<file path="config.mk">
export PLATFORM = ihp-sg13g2
export DESIGN_NAME = mxv_result_tx
export DESIGN_NICKNAME = d
export VERILOG_FILES = /design/src/rtl/mxv_result_tx_pkg.sv /design/src/rtl/mxv_result_buffer.sv /design/src/rtl/mxv_result_tx.sv
export SDC_FILE = /design/constraint.sdc
export NUM_CORES = 1
export LEC_CHECK = 0
export ABC_AREA = 1
export ABC_CLOCK_PERIOD_IN_PS = 3200
export BUFFER_PORTS_ARGS = -buffer_cell sg13g2_buf_2
export CORE_AREA = 18 18 177 180
export CTS_BUF_LIST = sg13g2_buf_16
export CTS_CLUSTER_DIAMETER = 30
export DETAILED_ROUTE_END_ITERATION = 10
export DIE_AREA = 0 0 195 198
export PLACE_DENSITY_LB_ADDON = 0.05
export SYNTH_ARGS = -nofsm -noshare
export SYNTH_HDL_FRONTEND = slang
export SYNTH_SLANG_ARGS = --single-unit
</file>
<file path="constraint.sdc">
create_clock -name clk -period 3.2 [get_ports clk]
set_input_delay 0.48 -clock clk [delete_from_list [all_inputs] [get_ports clk]]
set_output_delay 0.48 -clock clk [all_outputs]
set_load 0.02 [all_outputs]
</file>
<file path="src/rtl/mxv_result_tx_pkg.sv">
// Shared definitions for the MxV result transmitter: sizes, packet framing bytes, state type.
// Latency: n/a (types, constants and pure helper functions only).
// Backpressure: n/a.
package mxv_result_tx_pkg;

    localparam int N_MAX  = 8;    // maximum number of result elements
    localparam int RES_W  = 16;   // width of one result element (2 bytes, MSB first)
    localparam int IDX_W  = 3;    // clog2(N_MAX)
    localparam int BIDX_W = 5;    // byte index inside a packet, max 2*N_MAX+3 = 19
    localparam int NLEN_W = 4;    // width of the element count input

    localparam logic [7:0] PKT_HDR  = 8'hFE;
    localparam logic [7:0] PKT_TRL  = 8'hEF;
    localparam logic [7:0] RESP_CMD = 8'h05;

    typedef logic [RES_W-1:0] result_t;

    typedef enum logic [1:0] {
        IDLE   = 2'd0,
        LOAD   = 2'd1,
        WAIT   = 2'd2,
        FINISH = 2'd3
    } tx_state_t;

    // LEN field: payload bytes plus the command byte, 2*n+1
    function automatic logic [7:0] pkt_len(input logic [NLEN_W-1:0] n);
        return {3'b000, n, 1'b1};
    endfunction

    // Byte index of the trailer, 2*n+3
    function automatic logic [BIDX_W-1:0] last_byte_idx(input logic [NLEN_W-1:0] n);
        return {n, 1'b0} + BIDX_W'(3);
    endfunction

endpackage

</file>
<file path="src/rtl/mxv_result_buffer.sv">
// Result register file: N_MAX entries of RES_W bits, one write port, bulk clear, async reset.
// Latency: writes visible the cycle after the strobe; read is combinational by index.
// Backpressure: none; the owner gates we/clr when the contents must stay frozen.
module mxv_result_buffer
    import mxv_result_tx_pkg::*;
(
    input  logic             clk,
    input  logic             rst,
    input  logic             we,
    input  logic [IDX_W-1:0] wr_addr,
    input  result_t          wr_data,
    input  logic             clr,
    input  logic [IDX_W-1:0] rd_addr,
    output result_t          rd_data
);

    result_t mem_q [N_MAX];

    // Storage update: clear takes priority over a write in the same cycle
    always_ff @(posedge clk or posedge rst) begin
        if (rst) begin
            for (int i = 0; i < N_MAX; i++) begin
                mem_q[i] <= '0;
            end
        end else if (clr) begin
            for (int i = 0; i < N_MAX; i++) begin
                mem_q[i] <= '0;
            end
        end else if (we) begin
            mem_q[wr_addr] <= wr_data;
        end
    end

    assign rd_data = mem_q[rd_addr];

endmodule

</file>
<file path="src/rtl/mxv_result_tx.sv">
// Buffers MxV results and sends them as one framed packet (FE LEN 05 data.. EF) byte by byte.
// Latency: first TX_SEND one cycle after an accepted START; next byte one cycle after TX_DONE.
// Backpressure: one byte in flight; waits for TX_DONE before each next byte, ignores inputs while busy.
module mxv_result_tx
    import mxv_result_tx_pkg::*;
(
    input  logic              clk,
    input  logic              rst,
    input  logic              RES_WE,
    input  logic [IDX_W-1:0]  RES_ADDR,
    input  logic [RES_W-1:0]  RES_DATA,
    input  logic              CLEAR,
    input  logic              START,
    input  logic [NLEN_W-1:0] N_ELEM,
    input  logic              TX_DONE,
    output logic [7:0]        TX_BYTE,
    output logic              TX_SEND,
    output logic              BUSY,
    output logic              DONE
);

    tx_state_t          state_q, state_d;
    logic [BIDX_W-1:0]  idx_q, idx_d;
    logic [NLEN_W-1:0]  n_q, n_d;
    logic [7:0]         tx_byte_q, tx_byte_d;

    logic               in_idle;
    logic               start_ok;
    logic [3:0]         data_idx;
    logic [IDX_W-1:0]   rd_addr;
    result_t            rd_data;
    logic [7:0]         sel_byte;

    assign in_idle  = (state_q == IDLE);
    assign start_ok = START && (N_ELEM != '0) && (N_ELEM <= NLEN_W'(N_MAX));

    // Buffer contents only change while idle, so a packet in flight sees frozen data
    mxv_result_buffer u_buf (
        .clk     (clk),
        .rst     (rst),
        .we      (RES_WE && in_idle),
        .wr_addr (RES_ADDR),
        .wr_data (RES_DATA),
        .clr     (CLEAR && in_idle),
        .rd_addr (rd_addr),
        .rd_data (rd_data)
    );

    // Byte selector: framing bytes by position, otherwise a result byte (even offset = MSB).
    // Data offsets never exceed 15, so the 4-bit wrap of idx-3 is harmless for framing bytes.
    always_comb begin
        data_idx = 4'(idx_q - BIDX_W'(3));
        rd_addr  = data_idx[IDX_W:1];
        sel_byte = '0;
        if (idx_q == BIDX_W'(0)) begin
            sel_byte = PKT_HDR;
        end else if (idx_q == BIDX_W'(1)) begin
            sel_byte = pkt_len(n_q);
        end else if (idx_q == BIDX_W'(2)) begin
            sel_byte = RESP_CMD;
        end else if (idx_q == last_byte_idx(n_q)) begin
            sel_byte = PKT_TRL;
        end else if (data_idx[0]) begin
            sel_byte = rd_data[7:0];
        end else begin
            sel_byte = rd_data[RES_W-1:8];
        end
    end

    // State, byte index, element count and held byte registers
    always_ff @(posedge clk or posedge rst) begin
        if (rst) begin
            state_q   <= IDLE;
            idx_q     <= '0;
            n_q       <= '0;
            tx_byte_q <= '0;
        end else begin
            state_q   <= state_d;
            idx_q     <= idx_d;
            n_q       <= n_d;
            tx_byte_q <= tx_byte_d;
        end
    end

    // Next-state logic: TX_DONE only matters in WAIT, START only in IDLE
    always_comb begin
        state_d   = state_q;
        idx_d     = idx_q;
        n_d       = n_q;
        tx_byte_d = tx_byte_q;
        case (state_q)
            IDLE: begin
                if (start_ok) begin
                    n_d     = N_ELEM;
                    idx_d   = '0;
                    state_d = LOAD;
                end
            end
            LOAD: begin
                tx_byte_d = sel_byte;
                state_d   = WAIT;
            end
            WAIT: begin
                if (TX_DONE) begin
                    if (idx_q == last_byte_idx(n_q)) begin
                        state_d = FINISH;
                    end else begin
                        idx_d   = idx_q + BIDX_W'(1);
                        state_d = LOAD;
                    end
                end
            end
            FINISH: begin
                state_d = IDLE;
            end
            default: begin
                state_d = IDLE;
            end
        endcase
    end

    // Outputs decode straight from the registered state; reset drives them all low at once
    assign TX_SEND = (state_q == LOAD);
    assign TX_BYTE = (state_q == LOAD) ? sel_byte : tx_byte_q;
    assign BUSY    = (state_q == LOAD) || (state_q == WAIT);
    assign DONE    = (state_q == FINISH);

endmodule
</file>
==> results of run 1 <==
-- cell usage in the layout, fill, tap and decap left out --
master	synthesis	routed
xnor2_1	3	3
nand2b_2	1	1
nor2_2	6	6
inv_1	59	72
buf_2	13	40
nand3_1	60	60
nor2b_2	1	1
dfrbpq_1	147	147
nand3b_1	1	1
a21oi_1	53	53
and2_1	2	2
nor3_1	10	10
inv_8	1	1
nor2_1	26	26
inv_4	1	1
o21ai_1	168	168
nand4_1	1	1
nand2_1	215	215
nor2b_1	4	4
inv_2	7	7
nand2b_1	37	37
a22oi_1	2	2
nand2_2	21	21
buf_16	4	49
buf_1	11	87
a21oi_2	8	8
-- routing by layer --
metal / up-vias / part of all wire [%] / global-route usage (%)
Metal1: 3287 / - / -
Metal2: 3248 / 48 / 27.18
Metal3: 254 / 46 / 18.01
Metal4: 10 / 5.8 / 0.6606
Metal5: - / 0.35 / 0.1249
-- final timing paths --
kind                                              start                      endpoint  slack [ns]  depth (start not counted)
max in group asynchronous                           rst   u_buf.mem_q[77]$_DFFE_PP0P_        1.84                          5
min in group asynchronous                           rst   u_buf.mem_q[74]$_DFFE_PP0P_        0.61                          2
hold / removal             u_buf.mem_q[102]$_DFFE_PP0P_  u_buf.mem_q[102]$_DFFE_PP0P_        0.29                          2
hold reg to reg            u_buf.mem_q[102]$_DFFE_PP0P_  u_buf.mem_q[102]$_DFFE_PP0P_        0.29                          2
setup / recovery                   idx_q[0]$_DFFE_PP0P_                    TX_BYTE[3]        0.46                         16
setup reg to reg                   idx_q[0]$_DFFE_PP0P_        tx_byte_q[3]$_DFF_PP0_        1.21                         15
-- cell type report --
class | count | area, µm² | share of cell area (%)
sequential | 147 | 7201 | 44.47
multi-input combinational | 619 | 5305 | 32.76
clock buffer | 49 | 2223 | 13.72
timing repair buffer | 127 | 994.3 | 6.139
clock inverter | 13 | 70.76 | 0.4369
inverter | 68 | 401.0 | 2.476
-- worst max-delay path, cell delays in order, from the launching register on --
cell and delay [ns]:
dfrbpq_1 0.32, nand2_2 0.15, buf_1 0.15, nand2_2 0.06, nand2_2 0.06, nand2_2 0.10
buf_1 0.18, buf_1 0.20, a21oi_1 0.11, o21ai_1 0.06, nand2_1 0.12, nor2_1 0.08
nor2_1 0.04, nand2_1 0.04, nand2_1 0.09, a21oi_2 0.08, buf_2 0.11
-- power by group through the flow --
| stage | clock [µW] | combinational [µW] | sequential, µW |
|---|---|---|---|
| 3_5_place_dp | 0 | 1090 | 2880 |
| 2_1_floorplan | 0 | 779 | 2860 |
| 6_report | 3010 | 1110 | 2870 |
| 3_3_place_gp | 0 | 1080 | 2880 |
| 4_1_cts | 3010 | 1100 | 2870 |
| 5_1_grt | 3100 | 1230 | 2880 |
-- per-stage QoR --
stage,cell area [µm²],instances,worst slack [ns]
after floorplan,13630,878,0.006078
after global placement,13900,961,0.8755
after detailed placement,13900,961,0.8148
after CTS,16200,1023,0.4765
after global routing,16200,1023,0.2663
final,16200,1023,0.4575
-- cell families (layout without fill, tap and decap cells) --
kind of cell	count (synthesis)	in the layout	synth area share [%]
DFF	147	147	52.84
AOI/OAI and AO/OA	231	231	15.72
and+or+nand+nor	385	385	22.89
xor gates and xnor gates	3	3	0.3195
buffers and inverters	112	257	8.228
-- registers in the layout, indices dropped and copies added (netlist names) --
| signal | count |
|---|---|
| state_q | 2 |
| n_q | 4 |
| tx_byte_q | 8 |
| u_buf.mem_q | 128 |
| idx_q | 5 |
==> impl_metrics.yaml, run 1 <==
floorplan:
  start_util_pct: 54.19
  die_h_um: 198
  core_area_um2: 25150
  io_pins: 40
  die-area_um2: 38610
  rows: 42
  n_tap_cell: 0
  die_w_um: 195
yosys:
  ys_ff_latch: 147
  synthFlopType: "dfrbpq_1"
  syn_nets: 907
  synth_top_cell_by_area: "dfrbpq_1"
  synth_area_per_cell_um2: 15.52
  yosysMostFrequentCell: "nand2_1"
  yosysSeqAreaShare_pct: 52.84
  synth_common_cells: "nand2_1 (215), o21ai_1 (168), dfrbpq_1 (147)"
  synth_top_cell_area_share_pct: 52.84
  ys_warn_count: 1
  syn_area_um2: 13630
  ys_types: 28
  ys_top_cells_by_area: "dfrbpq_1 (53%), nand2_1 (11%), o21ai_1 (11%), nand3_1 (4.0%), a21oi_1 (3.5%)"
  synth_cells: 878
timing:
  finalHoldViolCount: 0
  setup_tns_ns: 0
  finalSetupViolCount: 0
  fin_skew_ns: 0.004162
  drv_fanout: 1
  worstMarginPinSlew_ns: 0.4162
  holdWs_ns: 0.2878
  final_max_slew_viol_count: 0
  period_share_pct: 85.70
  period_minus_slack_ns: 2.742
  grt_setup_unrepaired: "false"
  fmax_mhz: 364.6
  slew_headroom_pct: 83.40
routing:
  routedLengthmetal2_um: 15270
  via_per_inst: 6.646
  wl_per_cell_um: 31.25
  drt_iter0_markers: 375
  dr_wl_metal3_um: 14720
  wirelength_um: 31970
  dr_wl_metal4_um: 1861
  firstDrtPassIters: 5
  antenna_left: 0
  vias: 6799
  drc: 0
placed_design:
  dp_hpwl_um: 24030
  gp_congestion: 0.5330
  portBuffers: 39
final_layout:
  antenna_cells: 0
  drive_gt1_share_pct: 13.20
  fillCellCount: 1265
  syn_to_final_growth_pct: 18.84
  utilization_pct: 64.40
  nets: 1041
flow_run:
  maxCapViolCount: 0
power_and_ir_drop:
  switching_share_pct: 23.82
  ir_drop_v: 0.008756
  p_comb_share_pct: 15.9
  intPower_uw: 5322
  power_switching_uw: 1664
  p_leak_uw: 0.6736
  seq_power_share_pct: 41.0
  power_density_nw_per_um2: 431.4
  clkPwrFrac_pct: 43.1
  total_power_uw: 6986
cts:
  cts_setup_buffers: 0
  cts_resized: 0
  htree_num_levels: 5
  clk_pin_slew_ns: 0.02
  cts_made_buffers: 49
  clk_latency_ns: 0.28
  clock-sinks: 147
  hold_buffers: 0
  clock_path_buffers: 3
  cts_tree: "done"
  clockRootBuffer: "buf_16"
worst_setup_path:
  worstSetupPathType: "flop to output port"
  path_max_fanout: 8
  required_ns: 2.72
  start_kind: "flop"
  crit_arrival_ns: 2.26
  end_kind: "output port"
grt:
  grt_max_degree: 17
  antenna_found_initial: 0
  grt_pass1_vias: 6873
  grt_usage_pct: 11.20
  grt-ovfl-total: 0
  grt_pass1_wl_um: 49150
min_path:
  hold_class: "flop to flop"
outcome:
  violations: "fanout limit"
  status: "finished, violations left"
(Power assumes the default switching activity.)
==> run 2: changes to the inputs <==
- RECOVER_POWER: not set -> 50
==> impl_metrics.yaml, run 2 (same netlist as run 1, synthesis figures left out) <==
timing:
  finalSetupViolCount: 0
  drv_fanout: 1
  period_share_pct: 87.19
  fmax_mhz: 358.4
  finalHoldViolCount: 0
  period_minus_slack_ns: 2.790
  worstMarginPinSlew_ns: 0.4292
  setup_tns_ns: 0
  final_max_slew_viol_count: 0
  slew_headroom_pct: 82.88
  fin_skew_ns: 0.004079
  grt_setup_unrepaired: "false"
worst_setup_path:
  worstSetupPathType: "flop to output port"
  rrSetupSlack_ns: 1.16
  required_ns: 2.72
  path_max_fanout: 8
  crit_arrival_ns: 2.31
  start_kind: "flop"
  end_kind: "output port"
grt:
  grt-ovfl-total: 0
  grt_usage_pct: 11.20
  busiest_layer: "Metal2"
  grt_pass1_vias: 6873
  antenna_found_initial: 0
  grt_pass1_wl_um: 49150
  use_metal3_pct: 18.01
  grtUsagemetal4_pct: 0.6606
  grtUsagemetal2_pct: 27.18
  grt_max_degree: 17
routing:
  drc: 0
  vias: 6802
  via_per_inst: 6.649
  antenna_left: 0
  firstDrtPassIters: 5
  wl_per_cell_um: 31.22
  wirelength_um: 31940
  drt_iter0_markers: 363
placed_design:
  dpl_cell_area_um2: 13900
  portBuffers: 39
  gp_congestion: 0.5330
  dp_hpwl_um: 24030
outcome:
  violations: "fanout limit"
  status: "finished, violations left"
floorplan:
  core_area_um2: 25150
  die_h_um: 198
  rows: 42
  n_tap_cell: 0
  start_util_pct: 54.19
  io_pins: 40
  die_w_um: 195
  die-area_um2: 38610
min_path:
  hold_class: "flop to flop"
cts:
  clock-sinks: 147
  cts_tree: "done"
  cts_resized: 0
  htree_num_levels: 5
  clk_pin_slew_ns: 0.02
  clock_path_buffers: 3
  clk_latency_ns: 0.28
  hold_buffers: 0
  clockRootBuffer: "buf_16"
  cts_made_buffers: 49
  cts_setup_buffers: 0
final_layout:
  syn_to_final_growth_pct: 18.80
  top_regs: "u_buf.mem_q: 128 flops, tx_byte_q: 8 flops, idx_q: 5 flops"
  final_cell_mix: "nand2_1 (216), o21ai_1 (168), dfrbpq_1 (147)"
  layout_commonest_cell: "nand2_1"
  antenna_cells: 0
  nets: 1041
  fillCellCount: 1267
  regMostFlops: "u_buf.mem_q"
  stdcell_area_um2: 16190
  largest_reg_flops: 128
  drive_gt1_share_pct: 13.00
power_and_ir_drop:
  ir_drop_v: 0.008735
  power_density_nw_per_um2: 431.1
  p_leak_uw: 0.6734
flow_run:
  maxCapViolCount: 0
-- run 2: critical path: stages (launching register included) --
cell and delay, ns:
dfrbpq_1 0.31, nand2_1 0.21, buf_1 0.17, nand2_2 0.06, nand2_2 0.06, nand2_2 0.08, buf_1 0.20, buf_1 0.22
nand3_1 0.11, nand3_1 0.06, nand2_1 0.07, a21oi_1 0.08, nand2_1 0.12, nand2_1 0.07, a21oi_1 0.08, buf_2 0.12
-- run 2: area by class of cell --
| class | instances | area (µm²) | area share [%] |
|---|---|---|---|
| Inverter | 68 | 401.0 | 2.477 |
| Timing Repair Buffer | 127 | 992.5 | 6.130 |
| Clock buffer | 49 | 2223 | 13.73 |
| Clock inverter | 13 | 70.76 | 0.4371 |
| Sequential cell | 147 | 7201 | 44.48 |
| Multi-Input combinational cell | 619 | 5302 | 32.75 |
-- run 2: worst paths after layout --
check,start,to,depth (start not counted)
max,idx_q[0]$_DFFE_PP0P_,TX_BYTE[5],15
min,u_buf.mem_q[102]$_DFFE_PP0P_,u_buf.mem_q[102]$_DFFE_PP0P_,2
max reg2reg,idx_q[0]$_DFFE_PP0P_,tx_byte_q[5]$_DFF_PP0_,14
min reg2reg,u_buf.mem_q[102]$_DFFE_PP0P_,u_buf.mem_q[102]$_DFFE_PP0P_,2
max in group asynchronous,rst,u_buf.mem_q[77]$_DFFE_PP0P_,5
min in group asynchronous,rst,u_buf.mem_q[74]$_DFFE_PP0P_,2
-- run 2: metrics by stage --
step	setup slack (ns)	hold slack (ns)	util (%)	cells	power, µW
final	0.4098	0.2878	64.38	1023	6979
after global routing	0.1824	0.2991	64.38	1023	7206
after CTS	0.4765	0.2861	64.40	1023	6979
after detailed placement	0.8148	0.2792	55.28	961	3973
after global placement	0.8755	0.2768	55.28	961	3956
after floorplan	0.006078	0.2657	-	878	3634
-- run 2: routing by layer --
metal	routed length (µm)	up-vias	share of wire [%]
Metal4	1878	10	5.9
Metal2	15270	3239	48
Metal3	14680	264	46
Metal5	106	-	0.33
Metal1	-	3289	-
-- run 2: report_power, final --
group | switching (µW) | internal (µW)
Clock | 776 | 2230
Sequential | 91.2 | 2770
Combinational | 790 | 320
==> run 3: changes to the inputs <==
- MAX_ROUTING_LAYER: not set -> Metal4
==> impl_metrics.yaml, run 3 (same netlist as run 1, synthesis figures left out) <==
outcome:
  status: "finished, violations left"
  violations: "fanout limit"
grt:
  grt_pass1_vias: 6903
  grt_max_degree: 17
  grt-ovfl-total: 0
  grt_pass1_wl_um: 49210
  grt_usage_pct: 15.58
  antenna_found_initial: 0
floorplan:
  die_h_um: 198
  die-area_um2: 38610
  start_util_pct: 54.19
  rows: 42
  core_area_um2: 25150
  die_w_um: 195
  io_pins: 40
  n_tap_cell: 0
final_layout:
  drive_gt1_share_pct: 13.00
  top_regs: "u_buf.mem_q: 128 flops, tx_byte_q: 8 flops, idx_q: 5 flops"
  fillCellCount: 1267
  final_cell_mix: "nand2_1 (216), o21ai_1 (168), dfrbpq_1 (147)"
  syn_to_final_growth_pct: 18.80
  layout_commonest_cell: "nand2_1"
  nets: 1041
  largest_reg_flops: 128
  antenna_cells: 0
  regMostFlops: "u_buf.mem_q"
timing:
  worstMarginPinSlew_ns: 0.4145
  slew_headroom_pct: 83.47
  fin_ws_ns: 0.3893
  fin_skew_ns: 0.004652
  finalSetupViolCount: 0
  setup_tns_ns: 0
  finalHoldViolCount: 0
  period_share_pct: 87.83
  holdWs_ns: 0.2872
  grt_setup_unrepaired: "false"
  fmax_mhz: 355.8
  drv_fanout: 1
  period_minus_slack_ns: 2.811
  final_max_slew_viol_count: 0
routing:
  wl_per_cell_um: 31.24
  drc: 0
  antenna_left: 0
  drt_iter0_markers: 428
  wirelength_um: 31960
  vias: 6755
  via_per_inst: 6.603
  firstDrtPassIters: 4
placed_design:
  portBuffers: 39
  preCtsSetupSlack_ns: 0.8148
  dp_hpwl_um: 24030
  gp_congestion: 0.6637
cts:
  cts_resized: 0
  clk_latency_ns: 0.28
  cts_setup_buffers: 0
  clockRootBuffer: "buf_16"
  clk_pin_slew_ns: 0.02
  hold_buffers: 0
  htree_num_levels: 5
  clock_path_buffers: 3
  cts_tree: "done"
  clock-sinks: 147
  cts_made_buffers: 49
flow_run:
  maxCapViolCount: 0
worst_setup_path:
  required_ns: 2.72
  worstSetupPathType: "flop to output port"
  path_max_fanout: 8
  crit_arrival_ns: 2.33
  end_kind: "output port"
  start_kind: "flop"
  r2r-start: "idx_q[0]$_DFFE_PP0P_"
  cp-startpoint: "idx_q[0]$_DFFE_PP0P_"
power_and_ir_drop:
  total_power_uw: 6987
  power_density_nw_per_um2: 431.6
  ir_drop_v: 0.008779
  p_leak_uw: 0.6734
min_path:
  holdCritStartpoint: "u_buf.mem_q[1]$_DFFE_PP0P_"
  hold_class: "flop to flop"
run 3: cell counts in the layout (fill, tap and decap cells not counted):
Identical to the previous run, type by type.
run 3: per-stage QoR:
step | std cells | utilization (%) | area [µm²]
after global placement | 961 | 55.28 | 13900
after floorplan | 878 | - | 13630
after global routing | 1023 | 64.38 | 16190
after CTS | 1023 | 64.40 | 16200
final | 1023 | 64.38 | 16190
after detailed placement | 961 | 55.28 | 13900
run 3: per-layer routing:
| metal | part of all wire [%] | track usage [%] | wire length, µm | up-vias |
|---|---|---|---|---|
| Metal1 | - | - | - | 3286 |
| Metal2 | 49 | 27.26 | 15520 | 3244 |
| Metal3 | 46 | 18.09 | 14750 | 225 |
| Metal4 | 5.3 | 0.6027 | 1688 | 0 |
| Metal5 | 0 | - | 0 | - |
run 3: final timing paths:
kind	endpoint	slack, ns	cells past startpoint
worst max-delay path	TX_BYTE[3]	0.39	16
worst min-delay path	u_buf.mem_q[1]$_DFFE_PP0P_	0.29	2
worst max register to register	tx_byte_q[3]$_DFF_PP0_	1.14	15
worst min register to register	u_buf.mem_q[1]$_DFFE_PP0P_	0.29	2
max in group asynchronous	u_buf.mem_q[77]$_DFFE_PP0P_	1.82	5
min in group asynchronous	u_buf.mem_q[74]$_DFFE_PP0P_	0.62	2
run 3: worst max-delay path, cell delays in order (launching register included):
cell	delay, ns
dfrbpq_1	0.31
nand2_1	0.21
buf_1	0.17
nand2_2	0.07
nand2_2	0.06
nand2_2	0.10
buf_1	0.19
buf_1	0.20
a21oi_1	0.11
o21ai_1	0.06
nand2_1	0.12
nor2_1	0.08
nor2_1	0.04
nand2_1	0.04
nand2_1	0.09
a21oi_2	0.08
buf_2	0.11
run 3: area by class of cell:
cell class / count / area, µm² / area share (%)
Sequential cell: 147 / 7201 / 44.48
Multi-Input combinational cell: 619 / 5302 / 32.75
Clock buffer: 49 / 2223 / 13.73
Timing Repair Buffer: 127 / 992.5 / 6.130
Inverter: 68 / 401.0 / 2.477
Clock inverter: 13 / 70.76 / 0.4371
run 3: power breakdown:
group          total (µW)  internal [µW]  switching (µW)
Clock                3010           2230             782
Sequential           2870           2770            90.5
Combinational        1110            320             793
Total                6990           5320            1670
